File: config.mk
export PLATFORM = ihp-sg13g2
export DESIGN_NAME = apb_gpio_bank_flat
export DESIGN_NICKNAME = d
export VERILOG_FILES = /design/src/rtl/gpio_bank_pkg.sv /design/src/rtl/apb_gpio_bank_if.sv /design/src/rtl/gpio_sync.sv /design/src/rtl/apb_gpio_bank.sv /design/src/flat_wrapper.sv
export SDC_FILE = /design/constraint.sdc
export NUM_CORES = 1
export LEC_CHECK = 0
export ABC_AREA = 1
export BUFFER_PORTS_ARGS = -buffer_cell sg13g2_buf_4
export CORE_AREA = 18 18 99 102
export DETAILED_ROUTE_END_ITERATION = 8
export DIE_AREA = 0 0 117 120
export HOLD_SLACK_MARGIN = 0.02
export PLACE_DENSITY = 0.85
export SKIP_CTS_REPAIR_TIMING = 1
export SLEW_MARGIN = 20
export SYNTH_ARGS = -nofsm -noshare
export SYNTH_HDL_FRONTEND = slang
export SYNTH_SLANG_ARGS = --single-unit
export TNS_END_PERCENT = 20
File: constraint.sdc
create_clock -name pclk -period 0.8 [get_ports pclk]
set_input_delay 0.12 -clock pclk [delete_from_list [all_inputs] [get_ports pclk]]
set_output_delay 0.12 -clock pclk [all_outputs]
set_load 0.01 [all_outputs]
File: src/rtl/gpio_bank_pkg.sv
// Shared constants for the GPIO bank: register map addresses and reset value.
package gpio_bank_pkg;

    localparam logic [2:0] ADDR_OUT  = 3'd0;
    localparam logic [2:0] ADDR_DIR  = 3'd1;
    localparam logic [2:0] ADDR_IN   = 3'd2;
    localparam logic [2:0] ADDR_MASK = 3'd3;
    localparam logic [2:0] ADDR_STAT = 3'd4;
    localparam logic [2:0] ADDR_EDGE = 3'd5;
    localparam logic [2:0] ADDR_SET  = 3'd6;
    localparam logic [2:0] ADDR_CLR  = 3'd7;

    // Every register bit comes out of reset at this value.
    localparam logic GPIO_RST_BIT = 1'b0;

endpackage

File: src/rtl/apb_gpio_bank_if.sv
// APB bus bundle between the SPI bridge (master) and one GPIO bank (slave).
interface apb_gpio_bank_if #(
    parameter int DATA_WIDTH = 8,
    parameter int ADDR_WIDTH = 3
);
    logic                  psel;
    logic                  penable;
    logic                  pwrite;
    logic [ADDR_WIDTH-1:0] paddr;
    logic [DATA_WIDTH-1:0] pwdata;
    logic [DATA_WIDTH-1:0] prdata;
    logic                  pready;

    modport master (
        output psel, penable, pwrite, paddr, pwdata,
        input  prdata, pready
    );

    modport slave (
        input  psel, penable, pwrite, paddr, pwdata,
        output prdata, pready
    );
endinterface

File: src/rtl/gpio_sync.sv
// Two-flop synchroniser for asynchronous pin inputs.
// Latency: 2 clk cycles. No backpressure.
module gpio_sync #(
    parameter int DATA_WIDTH = 8
) (
    input  logic                  clk,
    input  logic                  rst_n,
    input  logic [DATA_WIDTH-1:0] d,
    output logic [DATA_WIDTH-1:0] q
);
    logic [DATA_WIDTH-1:0] meta;

    always_ff @(posedge clk or negedge rst_n) begin
        if (!rst_n) begin
            meta <= '0;
            q    <= '0;
        end else begin
            meta <= d;
            q    <= meta;
        end
    end
endmodule

File: src/rtl/apb_gpio_bank.sv
// APB slave for one GPIO bank: OUT/DIR/IN registers, optional edge interrupts (GPIO_IRQ_EN).
// Latency: fixed one wait state, pready 2 cycles after setup; pins visible in IN 2 cycles after change.
// Backpressure: none beyond the fixed wait state; a dropped psel/penable aborts with no register update.
module apb_gpio_bank #(
    parameter int DATA_WIDTH = 8,
    parameter int ADDR_WIDTH = 3
) (
    input  logic                  pclk,
    input  logic                  presetn,
    apb_gpio_bank_if.slave        apb,
    input  logic [DATA_WIDTH-1:0] gpio_in,
    output logic [DATA_WIDTH-1:0] gpio_out,
    output logic [DATA_WIDTH-1:0] gpio_oe,
    output logic                  irq
);
    import gpio_bank_pkg::*;

    localparam logic [DATA_WIDTH-1:0] RST_VAL = {DATA_WIDTH{GPIO_RST_BIT}};

    logic                  access;
    logic                  wr_en;
    logic [DATA_WIDTH-1:0] out_q;
    logic [DATA_WIDTH-1:0] dir_q;
    logic [DATA_WIDTH-1:0] in_sync;
    logic [DATA_WIDTH-1:0] rd_mux;

    assign access = apb.psel & apb.penable;
    assign wr_en  = access & apb.pready & apb.pwrite;

    gpio_sync #(.DATA_WIDTH(DATA_WIDTH)) u_sync (
        .clk   (pclk),
        .rst_n (presetn),
        .d     (gpio_in),
        .q     (in_sync)
    );

`ifdef GPIO_IRQ_EN
    logic [DATA_WIDTH-1:0] mask_q;
    logic [DATA_WIDTH-1:0] stat_q;
    logic [DATA_WIDTH-1:0] edge_q;
    logic [DATA_WIDTH-1:0] hist_q;
    logic [DATA_WIDTH-1:0] evt;
    logic [DATA_WIDTH-1:0] w1c;

    // Per-pin event: rising when edge bit is 0, falling when 1.
    assign evt = (~edge_q & in_sync & ~hist_q) | (edge_q & ~in_sync & hist_q);
    assign w1c = (wr_en && apb.paddr == ADDR_STAT) ? apb.pwdata : '0;

    always_ff @(posedge pclk or negedge presetn) begin
        if (!presetn) begin
            mask_q <= RST_VAL;
            stat_q <= RST_VAL;
            edge_q <= RST_VAL;
            hist_q <= RST_VAL;
            irq    <= 1'b0;
        end else begin
            hist_q <= in_sync;
            // A new event on the same cycle as its W1C keeps the bit set.
            stat_q <= (stat_q & ~w1c) | evt;
            irq    <= |(stat_q & mask_q);
            if (wr_en && apb.paddr == ADDR_MASK) mask_q <= apb.pwdata;
            if (wr_en && apb.paddr == ADDR_EDGE) edge_q <= apb.pwdata;
        end
    end
`else
    assign irq = 1'b0;
`endif

    always_comb begin
        rd_mux = '0;
        case (apb.paddr)
            ADDR_OUT:  rd_mux = out_q;
            ADDR_DIR:  rd_mux = dir_q;
            ADDR_IN:   rd_mux = in_sync;
`ifdef GPIO_IRQ_EN
            ADDR_MASK: rd_mux = mask_q;
            ADDR_STAT: rd_mux = stat_q;
            ADDR_EDGE: rd_mux = edge_q;
`endif
            default:   rd_mux = '0;
        endcase
    end

    // pready doubles as the wait-state flop; prdata is only non-zero alongside it.
    always_ff @(posedge pclk or negedge presetn) begin
        if (!presetn) begin
            apb.pready <= 1'b0;
            apb.prdata <= '0;
        end else if (access && !apb.pready) begin
            apb.pready <= 1'b1;
            apb.prdata <= rd_mux;
        end else begin
            apb.pready <= 1'b0;
            apb.prdata <= '0;
        end
    end

    always_ff @(posedge pclk or negedge presetn) begin
        if (!presetn) begin
            out_q <= RST_VAL;
            dir_q <= RST_VAL;
        end else if (wr_en) begin
            case (apb.paddr)
                ADDR_OUT: out_q <= apb.pwdata;
                ADDR_DIR: dir_q <= apb.pwdata;
                ADDR_SET: out_q <= out_q | apb.pwdata;
                ADDR_CLR: out_q <= out_q & ~apb.pwdata;
                default:  ;
            endcase
        end
    end

    assign gpio_out = out_q;
    assign gpio_oe  = dir_q;

endmodule
File: src/flat_wrapper.sv
// flat-port wrapper written by rule: the top's interface ports become plain ports
module apb_gpio_bank_flat import gpio_bank_pkg::*;
#(
    parameter int DATA_WIDTH = 8,
    parameter int ADDR_WIDTH = 3
)
  (pclk, presetn, gpio_in, gpio_out, gpio_oe, irq, apb_psel, apb_penable, apb_pwrite, apb_paddr, apb_pwdata, apb_prdata, apb_pready);
  apb_gpio_bank_if #(.DATA_WIDTH(DATA_WIDTH), .ADDR_WIDTH(ADDR_WIDTH)) apb_i ();
  input  logic pclk;
  input  logic presetn;
  input  logic [DATA_WIDTH-1:0] gpio_in;
  output logic [DATA_WIDTH-1:0] gpio_out;
  output logic [DATA_WIDTH-1:0] gpio_oe;
  output logic irq;
  input wire logic [$bits(apb_i.psel)-1:0] apb_psel;
  input wire logic [$bits(apb_i.penable)-1:0] apb_penable;
  input wire logic [$bits(apb_i.pwrite)-1:0] apb_pwrite;
  input wire logic [$bits(apb_i.paddr)-1:0] apb_paddr;
  input wire logic [$bits(apb_i.pwdata)-1:0] apb_pwdata;
  output wire logic [$bits(apb_i.prdata)-1:0] apb_prdata;
  output wire logic [$bits(apb_i.pready)-1:0] apb_pready;
  assign apb_i.psel = apb_psel;
  assign apb_i.penable = apb_penable;
  assign apb_i.pwrite = apb_pwrite;
  assign apb_i.paddr = apb_paddr;
  assign apb_i.pwdata = apb_pwdata;
  assign apb_prdata = apb_i.prdata;
  assign apb_pready = apb_i.pready;
  apb_gpio_bank #(.DATA_WIDTH(DATA_WIDTH), .ADDR_WIDTH(ADDR_WIDTH)) u_core (.pclk(pclk), .presetn(presetn), .apb(apb_i), .gpio_in(gpio_in), .gpio_out(gpio_out), .gpio_oe(gpio_oe), .irq(irq));
endmodule
==> out/results.ini, run 1 <==
[final_layout]
num-fill-cells = 296
layout-drive-gt1-share = 0.269
final_common_cell = nand2_1
fin_util = 0.689
layout_common_cells = 75 x nand2_1, 59 x buf_4, 40 x dfrbpq_1
area_delta_synth_final_pct = 35.0
layout.cells.non_filler = 286
nNetsFinal = 305
antenna_cells = 0
fin_area_um2 = 4410

[synthesis]
avgSynthCellArea_um2 = 16.4
syn_nets = 223
ys_types = 18
syn-cell-area_um2 = 3270
synthCells = 199
yosysWarnings = 1
ys_seq_elements = 41
synth_seq_area_share = 0.615

[timing]
finalSetupTns_ps = 0
final_hold_viol_count = 0
finalCritPeriodShare = 0.944
period_minus_slack_ps = 755
fanout_violations = 0
grt_setup_unrepaired = true
slew_viol_final = 0
setup_viol = 0
fin_ws_ps = 44.8
slew_headroom = 0.924
clock-skew-final_ps = 3.54
tightest_slew_ps = 191
max_freq_mhz = 1320

[job]
cap_violations = 0

[drt]
wl_metal3_mm = 2.58
vias_per_cell = 5.23
drt_iter0_markers = 121
wl_metal2_mm = 3.11
postRouteAntennaNets = 0
dr.pass1.iters = 4
wl_per_cell_um = 20.8
wl_metal4_um = 268
vias = 1495
drc = 0
routed_wl_mm = 5.96

[cts]
cts_buffers = 9
clock_latency_ps = 220
clkSinkCount = 41
cts_root_buf = buf_4
clock_path_buffers = 2
cts_tree = done
clkTransAtPathRegs_ps = 40
htree_levels = 3

[global_route]
track_usage = 0.0615
grt_pass1_wl_mm = 9.14
grt_pass1_vias = 1463
grt_max_degree = 9
grt_overflow = 0
antenna_found_initial = 0

[critical_path]
worst_ep_required_time_ps = 910
crit_path_top_delay_cell = dfrbpq_2
crit_arrival_ps = 860
start_kind = register
crit_chain = nand2_2 > inv_1 > nand2_1 > a21oi_2 > buf_8 > nand2_1 > nand2_1
cp_max_fo = 8
crit_buf_inv = 2
critical-path-top-delay-family = simple AND/OR/NAND/NOR gates
r2r_slack_ps = 40
cp_slowest_stage_delay_ps = 200
crit_type = register to register
worstSetupEndpointType = register
cp_common_cell = nand2_1

[power_and_ir_drop]
peakVddDrop_mv = 19.4
power_density_nw_per_um2 = 967
p_leak_uw = 0.159

[placement]
gp_congestion = 0.480
placed_area_um2 = 4080
placed_cells = 261
io_buffers = 48
dp_hpwl_mm = 4.70
post-place-ws_ps = -32.4

[run_status]
status = finished clean

[die]
fp.dieH_um = 120
placementRows = 21
start_util = 0.510
coreArea_um2 = 6400
io_pins = 50
die_area_um2 = 14000
n_tap_cell = 0
die_x_um = 117

[worst_hold_path]
hold_class = primary input to register

[area by class of cell]
type                            instances  area [um2]  share of cell area
Clock buffer                            9         131              0.0296
Clock inverter                          7        38.1             0.00863
Inverter                               15        87.1              0.0197
Multi-Input combinational cell        137        1110               0.252
Sequential cell                        41        2010               0.456
Tie cell                                1        7.26             0.00164
Timing Repair Buffer                   76        1030               0.233
[stage by stage]
stage	total power [uW]	hold WS, ps
floorplan	3120	152
global placement	3380	185
detailed placement	3400	184
CTS	4270	-24.4
global route	4420	63.4
finish	4270	84.8
[cell usage after synthesis, drive strengths merged]
cell / number / area (um2)
nand2: 80 / 591
dfrbpq: 41 / 2010
nand3: 17 / 154
inv: 15 / 87.1
nor2: 14 / 109
nor2b: 14 / 127
o21ai: 8 / 72.6
buf: 5 / 61.7
nor3: 3 / 34.5
a21oi: 1 / 14.5
tielo: 1 / 7.26
[cells by family after synthesis]
logic type             Yosys count  synth area share
buffers and inverters           20            0.0455
flip-flops                      41             0.615
AO/OA/AOI/OAI                    9            0.0267
AND/OR/NAND/NOR                128             0.311
other                            1           0.00222
[sequential cells by signal, indices dropped and copies added (netlist names)]
| register | count |
|---|---|
| u_core.u_sync.meta | 8 |
| u_core.gpio_oe | 8 |
| u_core.u_sync.q | 8 |
| u_core.apb.prdata | 8 |
| u_core.gpio_out | 8 |
| u_core.apb.pready | 1 |
[worst register-to-register path: stages, from the launching register on]
cell      delay, ps
dfrbpq_2        200
nand2_2          60
inv_1            40
nand2_1          70
a21oi_2          80
buf_8           100
nand2_1          50
nand2_1          40
[power by group]
group / internal [uW] / total, uW / switching, uW
logic: 238 / 422 / 184
clock network: 439 / 880 / 441
registers: 2900 / 2970 / 63.6
[path summary, 6_finish.rpt]
path / startpoint / end / cells past startpoint
min in group asynchronous: presetn / u_core.gpio_out[2]$_DFFE_PN0P_ / 1
worst max-delay path: u_core.apb.pready$_DFF_PN0_ / u_core.gpio_out[5]$_DFFE_PN0P_ / 7
worst min register to register: u_core.u_sync.meta[2]$_DFF_PN0_ / u_core.u_sync.q[2]$_DFF_PN0_ / 0
max in group asynchronous: presetn / u_core.apb.prdata[0]$_DFF_PN0_ / 3
worst max register to register: u_core.apb.pready$_DFF_PN0_ / u_core.gpio_out[5]$_DFFE_PN0P_ / 7
worst min-delay path: apb_pwdata[5] / u_core.gpio_oe[5]$_DFFE_PN0P_ / 3
[layer usage]
| layer | share of wire | vias to the layer above | track usage |
|---|---|---|---|
| Metal1 | - | 817 | - |
| Metal2 | 0.52 | 638 | 0.159 |
| Metal3 | 0.43 | 40 | 0.0956 |
| Metal4 | 0.045 | 0 | 0.000349 |
| Metal5 | 0 | - | 0 |
Note: power is estimated with default switching activity, not from simulation.
==> run 2: changes to the inputs <==
--- a/config.mk
+++ b/config.mk
@@ -5,13 +5,12 @@
 export SDC_FILE = /design/constraint.sdc
 export NUM_CORES = 1
 export LEC_CHECK = 0
-export ABC_AREA = 1
 export BUFFER_PORTS_ARGS = -buffer_cell sg13g2_buf_4
-export CORE_AREA = 18 18 99 102
+export CORE_AREA = 18 18 97 100
 export DETAILED_ROUTE_END_ITERATION = 8
-export DIE_AREA = 0 0 117 120
+export DIE_AREA = 0 0 115 118
 export HOLD_SLACK_MARGIN = 0.02
-export PLACE_DENSITY = 0.85
+export PLACE_DENSITY = 0.89
 export SKIP_CTS_REPAIR_TIMING = 1
 export SLEW_MARGIN = 20
 export SYNTH_ARGS = -nofsm -noshare
==> run 2 against run 1 <==
Against the previous run: the flow now finishes with violations (negative setup slack); total power is 4.4% lower; sequential power is 4% lower; critical path depth is 2 lower; maximum frequency is 19% lower; routed wire length is 3.2% higher; via count is 3.8% lower; clock-buffer cell count stayed put; flip-flop and latch count stayed put; global-route usage is 0.25 points higher; clock skew is 0.80 ps higher; largest cell class unchanged; largest power group unchanged.
==> out/results.ini, run 2 <==
[final_layout]
num-fill-cells = 262  ; -11%
antenna_cells = 0  ; unchanged
final_common_cell = buf_4
fin_area_um2 = 4440  ; +0.62%
layout-drive-gt1-share = 0.342  ; +0.0723
fin_util = 0.711  ; +0.0212
layout_common_cells = 60 x buf_4, 40 x dfrbpq_1, 18 x nor2_1
area_delta_synth_final_pct = 40.9
nNetsFinal = 262  ; -14%

[cts]
clock_latency_ps = 230  ; about the same
cts_root_buf = buf_4
htree_levels = 3  ; unchanged
cts_tree = done
clock_path_buffers = 2  ; unchanged
clkTransAtPathRegs_ps = 40  ; about the same
clkSinkCount = 41  ; unchanged
cts_buffers = 9  ; unchanged

[placement]
dp_hpwl_mm = 4.55  ; -3.2%
placed_area_um2 = 4030  ; -1.3%
gp_congestion = 0.491  ; +2.3%
io_buffers = 48  ; unchanged

[global_route]
grt_pass1_vias = 1385  ; -5.3%
track_usage = 0.0639  ; +0.00249
grt_pass1_wl_mm = 9.19  ; +0.56%
grt_overflow = 0  ; unchanged
grt_max_degree = 9  ; unchanged
antenna_found_initial = 0  ; unchanged

[timing]
final_hold_viol_count = 0  ; unchanged
period_minus_slack_ps = 928  ; +173 ps
grt_setup_unrepaired = true
tightest_slew_ps = 201  ; +9.95 ps
finalCritPeriodShare = 1.16  ; +0.216
setup_viol = 16  ; +16
max_freq_mhz = 1080  ; -19%
fin_ws_ps = -128  ; -173 ps
clock-skew-final_ps = 4.34  ; +0.798 ps
fanout_violations = 0  ; unchanged
slew_viol_final = 0  ; unchanged
slew_headroom = 0.920  ; -0.00397

[power_and_ir_drop]
power_density_nw_per_um2 = 919  ; -4.9%
swShare = 0.156  ; -0.00555
peakVddDrop_mv = 6.48  ; -67%
internal_power_uw = 3450  ; -3.7%
p_seq_frac = 0.698  ; +0.003
combPwrFrac = 0.081  ; -0.018
p_clk_frac = 0.221  ; +0.015
p_leak_uw = 0.151  ; -5.3%
power_switching_uw = 636  ; -7.7%

[synthesis]
synthCells = 151  ; -24%
synth_flop_cell = dfrbpq_1
synthTopCellsByCount = 41 x dfrbpq_1, 18 x nor2_1, 16 x mux2_1, 16 x nor4_1, 11 x nand2_1
ys_types = 18  ; unchanged
avgSynthCellArea_um2 = 20.9  ; +27%
synth_top_area_frac = 0.637  ; +0.0227
yosysTopAreaCell = dfrbpq_1
syn-cell-area_um2 = 3150  ; -3.6%
synth_seq_area_share = 0.637  ; +0.0227
yosysWarnings = 1  ; unchanged
syn_nets = 175  ; -22%
synth_most_common_cell = dfrbpq_1
ys_seq_elements = 41  ; unchanged
yosys-top-cells-area = dfrbpq_1 64%, mux2_1 9.2%, nor4_1 5.5%

[worst_hold_path]
whs_path_depth = 3  ; unchanged
hold_class = primary input to register
min-delay-start = apb_psel

[critical_path]
crit_end = u_core.gpio_oe[6]$_DFFE_PN0P_
crit_type = register to register
r2r_slack_ps = -130  ; -170 ps
r2r-end = u_core.gpio_oe[6]$_DFFE_PN0P_
startpoint = u_core.apb.pready$_DFF_PN0_
cp_max_fo = 8  ; unchanged
start_kind = register
reg2reg_depth = 5  ; -2
worstSetupEndpointType = register
crit_arrival_ps = 1040  ; +180 ps
worst_ep_required_time_ps = 910  ; about the same
r2r_start = u_core.apb.pready$_DFF_PN0_

[drt]
wl_per_cell_um = 25.3  ; +21%
routed_wl_mm = 6.15  ; +3.2%
postRouteAntennaNets = 0  ; unchanged
dr.pass1.iters = 6  ; +2
drt_iter0_markers = 125  ; +3.3%
drc = 0  ; unchanged
vias_per_cell = 5.92  ; +13%
vias = 1438  ; -3.8%

[die]
die_area_um2 = 13600  ; -3.3%
die_x_um = 115  ; -1.7%
start_util = 0.504  ; -0.00613
coreArea_um2 = 6250  ; -2.4%
n_tap_cell = 0  ; unchanged
io_pins = 50  ; unchanged
fp.dieH_um = 118  ; -1.7%
placementRows = 21  ; unchanged

[job]
cap_violations = 0  ; unchanged

[run_status]
status = complete, but fails checks
violations = negative setup slack

## run 2: changes by cell type in the layout (fill, tap and decap cells not counted), moves of 5 or more
cell | previous run | this run
a21oi_1 | 0 | 6
nor2b_1 | 14 | 0
nand2b_1 | 0 | 10
nor4_2 | 0 | 8
mux2_1 | 0 | 16
nand2_2 | 5 | 0
nor2_1 | 12 | 18
nor4_1 | 0 | 9
nand2_1 | 75 | 11
inv_1 | 21 | 9
nand3_1 | 17 | 0
a22oi_1 | 0 | 8
## run 2: cell families after synthesis
kind of cell / Yosys count / synth area share
compound gates: 25 / 0.0782
buf+inv: 10 / 0.0253
flops: 41 / 0.637
mux: 16 / 0.0921
other cells: 1 / 0.00230
simple gates: 58 / 0.165
## run 2: worst min-delay path by stage
stage	end	slack (ps)
finish	u_core.apb.pready$_DFF_PN0_	50
global route	u_core.apb.pready$_DFF_PN0_	20
CTS	u_core.u_sync.meta[7]$_DFF_PN0_	-40
detailed placement	u_core.u_sync.q[7]$_DFF_PN0_	180
global placement	u_core.u_sync.q[4]$_DFF_PN0_	180
floorplan	u_core.u_sync.meta[0]$_DFF_PN0_	150
## run 2: metrics by stage
stage | std cells | hold slack (ps) | power, uW | TNS (ps) | setup slack, ps
after floorplan | 151 | 152 | 2980 | -3110 | -284
after global placement | 218 | 184 | 3170 | -1970 | -142
after detailed placement | 218 | 184 | 3180 | -2830 | -214
after CTS | 234 | -35.3 | 4070 | -2420 | -188
after global routing | 243 | 24.5 | 4220 | -2610 | -185
final | 243 | 50.1 | 4080 | -1710 | -128
## run 2: power by group through the flow
stage | clock network [uW] | logic, uW | registers (uW)
final | 904 | 330 | 2850
after global placement | 0 | 290 | 2880
after global routing | 1010 | 358 | 2850
after detailed placement | 0 | 296 | 2880
after floorplan | 0 | 100 | 2880
after CTS | 923 | 297 | 2850
## run 2: routing by layer
layer | wire (um) | global-route usage | vias to the layer above
Metal1 | - | - | 752
Metal2 | 3330 | 0.159 | 650
Metal3 | 2600 | 0.102 | 36
Metal4 | 219 | 0 | 0
Metal5 | 0 | 0 | -
## run 2: critical path, stage by stage, from the launching register on
cell,delay (ps)
dfrbpq_2,190
nand4_1,90
buf_4,110
nor4_2,130
buf_8,130
mux2_1,160
## run 2: area by class of cell
type	instances	area, um2	share of cell area
repair buffers	84	1100	0.248
clock inverters	7	38.1	0.00858
inverters	2	10.9	0.00245
multi-input cells	99	1140	0.257
tie cells	1	7.26	0.00163
flip-flops and latches	41	2010	0.453
clock buffers	9	131	0.0294
==> run 3: changes to the inputs <==
--- a/config.mk
+++ b/config.mk
@@ -5,12 +5,12 @@
 export SDC_FILE = /design/constraint.sdc
 export NUM_CORES = 1
 export LEC_CHECK = 0
-export BUFFER_PORTS_ARGS = -buffer_cell sg13g2_buf_4
-export CORE_AREA = 18 18 97 100
+export CORE_AREA = 18 18 95 98
 export DETAILED_ROUTE_END_ITERATION = 8
-export DIE_AREA = 0 0 115 118
+export DIE_AREA = 0 0 113 116
+export DONT_BUFFER_PORTS = 1
 export HOLD_SLACK_MARGIN = 0.02
-export PLACE_DENSITY = 0.89
+export PLACE_DENSITY = 0.83
 export SKIP_CTS_REPAIR_TIMING = 1
 export SLEW_MARGIN = 20
 export SYNTH_ARGS = -nofsm -noshare
==> run 3 against run 2 <==
Against the previous run: the run ends with negative hold slack, negative setup slack unresolved; combinational power shrank 47%; non-clock buffer count down 45; global-route usage barely moved; design area fell by 14%; cell count fell by 19%; worst setup slack got worse by 66 ps; clock power is 1% higher; maximum frequency decreased by 6.6%; via count down 3.9%; routed wire length up 2.0%; register-to-register slack got worse by 70 ps; critical endpoint is now u_core.gpio_oe[4]$_DFFE_PN0P_.
==> out/results.ini, run 3 (same netlist as run 2, synthesis figures left out) <==
[drt]
postRouteAntennaNets = 0  ; unchanged
drt_iter0_markers = 91  ; -27%
wl_per_cell_um = 31.7  ; +25%
vias = 1382  ; -3.9%
wl_metal3_mm = 2.59  ; -0.50%
vias_per_cell = 6.98  ; +18%
routed_wl_mm = 6.28  ; +2.0%
wl_metal4_um = 433  ; +98%
wl_metal2_mm = 3.25  ; -2.3%
dr.pass1.iters = 4  ; -2
drc = 0  ; unchanged

[critical_path]
r2r_start = u_core.apb.pready$_DFF_PN0_
crit_type = register to register
worst_ep_required_time_ps = 910  ; about the same
cp_max_fo = 4  ; -4
r2r_slack_ps = -190  ; -70 ps
r2r-end = u_core.gpio_oe[4]$_DFFE_PN0P_
crit_arrival_ps = 1100  ; +60 ps
start_kind = register
worstSetupEndpointType = register
reg2reg_depth = 5  ; unchanged

[final_layout]
fin_util = 0.659  ; -0.0511
antenna_cells = 0  ; unchanged
final_common_cell = dfrbpq_1
area_delta_synth_final_pct = 20.7
layout_common_cells = 40 x dfrbpq_1, 18 x dlygate4sd3_1, 17 x nor2_1
layout-drive-gt1-share = 0.136  ; -0.205
fin_area_um2 = 3800  ; -14%
nNetsFinal = 217  ; -17%

[placement]
placed_area_um2 = 3220  ; -20%
post-place-ws_ps = -162  ; +51.8 ps
gp_congestion = 0.489  ; -0.45%
dp_hpwl_mm = 4.15  ; -8.7%
io_buffers = 0  ; -100%

[cts]
cts_buffers = 9  ; unchanged
cts_tree = done
cts_root_buf = buf_4
clkTransAtPathRegs_ps = 40  ; about the same
clock_path_buffers = 2  ; unchanged
clock_latency_ps = 230  ; about the same
htree_levels = 3  ; unchanged
clkSinkCount = 41  ; unchanged

[timing]
slew_viol_final = 0  ; unchanged
hold_ws_ps = -8.76  ; -58.8 ps
grt_setup_unrepaired = true
slew_headroom = 0.890  ; -0.0298
period_minus_slack_ps = 994  ; +66.0 ps
finalCritPeriodShare = 1.24  ; +0.0825
max_freq_mhz = 1010  ; -6.6%
fanout_violations = 0  ; unchanged
clock-skew-final_ps = 3.38  ; -0.957 ps
final_hold_viol_count = 25  ; +25
setup_viol = 16  ; unchanged
fin_ws_ps = -194  ; -66.0 ps
tightest_slew_ps = 275  ; +74.8 ps

[power_and_ir_drop]
peakVddDrop_mv = 6.43  ; -0.87%
power_density_nw_per_um2 = 1040  ; +13%
p_leak_uw = 0.149  ; -1.0%

[job]
cap_violations = 0  ; unchanged

[die]
die_x_um = 113  ; -1.7%
placementRows = 20  ; -4.8%
io_pins = 50  ; unchanged
fp.dieH_um = 116  ; -1.7%
coreArea_um2 = 5770  ; -7.7%
start_util = 0.546  ; +0.0419
die_area_um2 = 13100  ; -3.4%
n_tap_cell = 0  ; unchanged

[worst_hold_path]
hold_class = primary input to asynchronous set/reset pin

[global_route]
grt_overflow = 0  ; unchanged
antenna_found_initial = 0  ; unchanged
track_usage = 0.0641  ; +0.000184
grt_pass1_wl_mm = 8.82  ; -4.0%
grt_max_degree = 42  ; +33
grt_pass1_vias = 1248  ; -9.9%

[run_status]
status = complete, but fails checks
violations = negative hold slack, negative setup slack

run 3: layer usage:
layer	GRT usage	part of all wire	vias up
Metal4	0.00739	0.069	0
Metal3	0.0912	0.41	87
Metal1	-	-	661
Metal2	0.166	0.52	634
Metal5	0	0	-
run 3: worst max path at each step:
stage | slack (ps) | depth (start not counted) | from | endpoint
after floorplan | -280 | 4 | u_core.apb.pready$_DFF_PN0_ | u_core.gpio_oe[0]$_DFFE_PN0P_
after global routing | -240 | 5 | u_core.apb.pready$_DFF_PN0_ | u_core.gpio_oe[4]$_DFFE_PN0P_
after CTS | -200 | 5 | u_core.apb.pready$_DFF_PN0_ | u_core.gpio_out[5]$_DFFE_PN0P_
after global placement | -120 | 5 | u_core.apb.pready$_DFF_PN0_ | u_core.gpio_oe[6]$_DFFE_PN0P_
final | -190 | 5 | u_core.apb.pready$_DFF_PN0_ | u_core.gpio_oe[4]$_DFFE_PN0P_
after detailed placement | -160 | 5 | u_core.apb.pready$_DFF_PN0_ | u_core.gpio_oe[4]$_DFFE_PN0P_
run 3: area by class of cell:
| type | instances | area [um2] |
|---|---|---|
| clock buffer | 9 | 131 |
| clock inverter | 7 | 38.1 |
| fill | 258 | 1970 |
| inverter | 2 | 10.9 |
| multi-input combinational | 99 | 1140 |
| sequential | 41 | 2010 |
| tie | 1 | 7.26 |
| timing repair buffer | 39 | 466 |
run 3: power breakdown:
group | internal (uW) | total [uW] | switching [uW]
Combinational | 106 | 176 | 70.2
Clock | 439 | 913 | 473
Sequential | 2830 | 2860 | 36.1
run 3: worst max-delay path, cell delays in order (launching register included):
cell and delay, ps:
dfrbpq_2 190, nand4_1 90, buf_4 110, nor4_2 170
buf_2 150, mux2_1 170
run 3: metrics by stage:
| stage | std cells | TNS [ps] | total power (uW) | hold slack (ps) |
|---|---|---|---|---|
| floorplan | 151 | -3110 | 2980 | 152 |
| global placement | 160 | -1640 | 3000 | 152 |
| detailed placement | 160 | -2130 | 3010 | 152 |
| CTS | 176 | -2440 | 3910 | -91.9 |
| global route | 198 | -3370 | 4080 | -29.6 |
| finish | 198 | -2620 | 3950 | -8.76 |
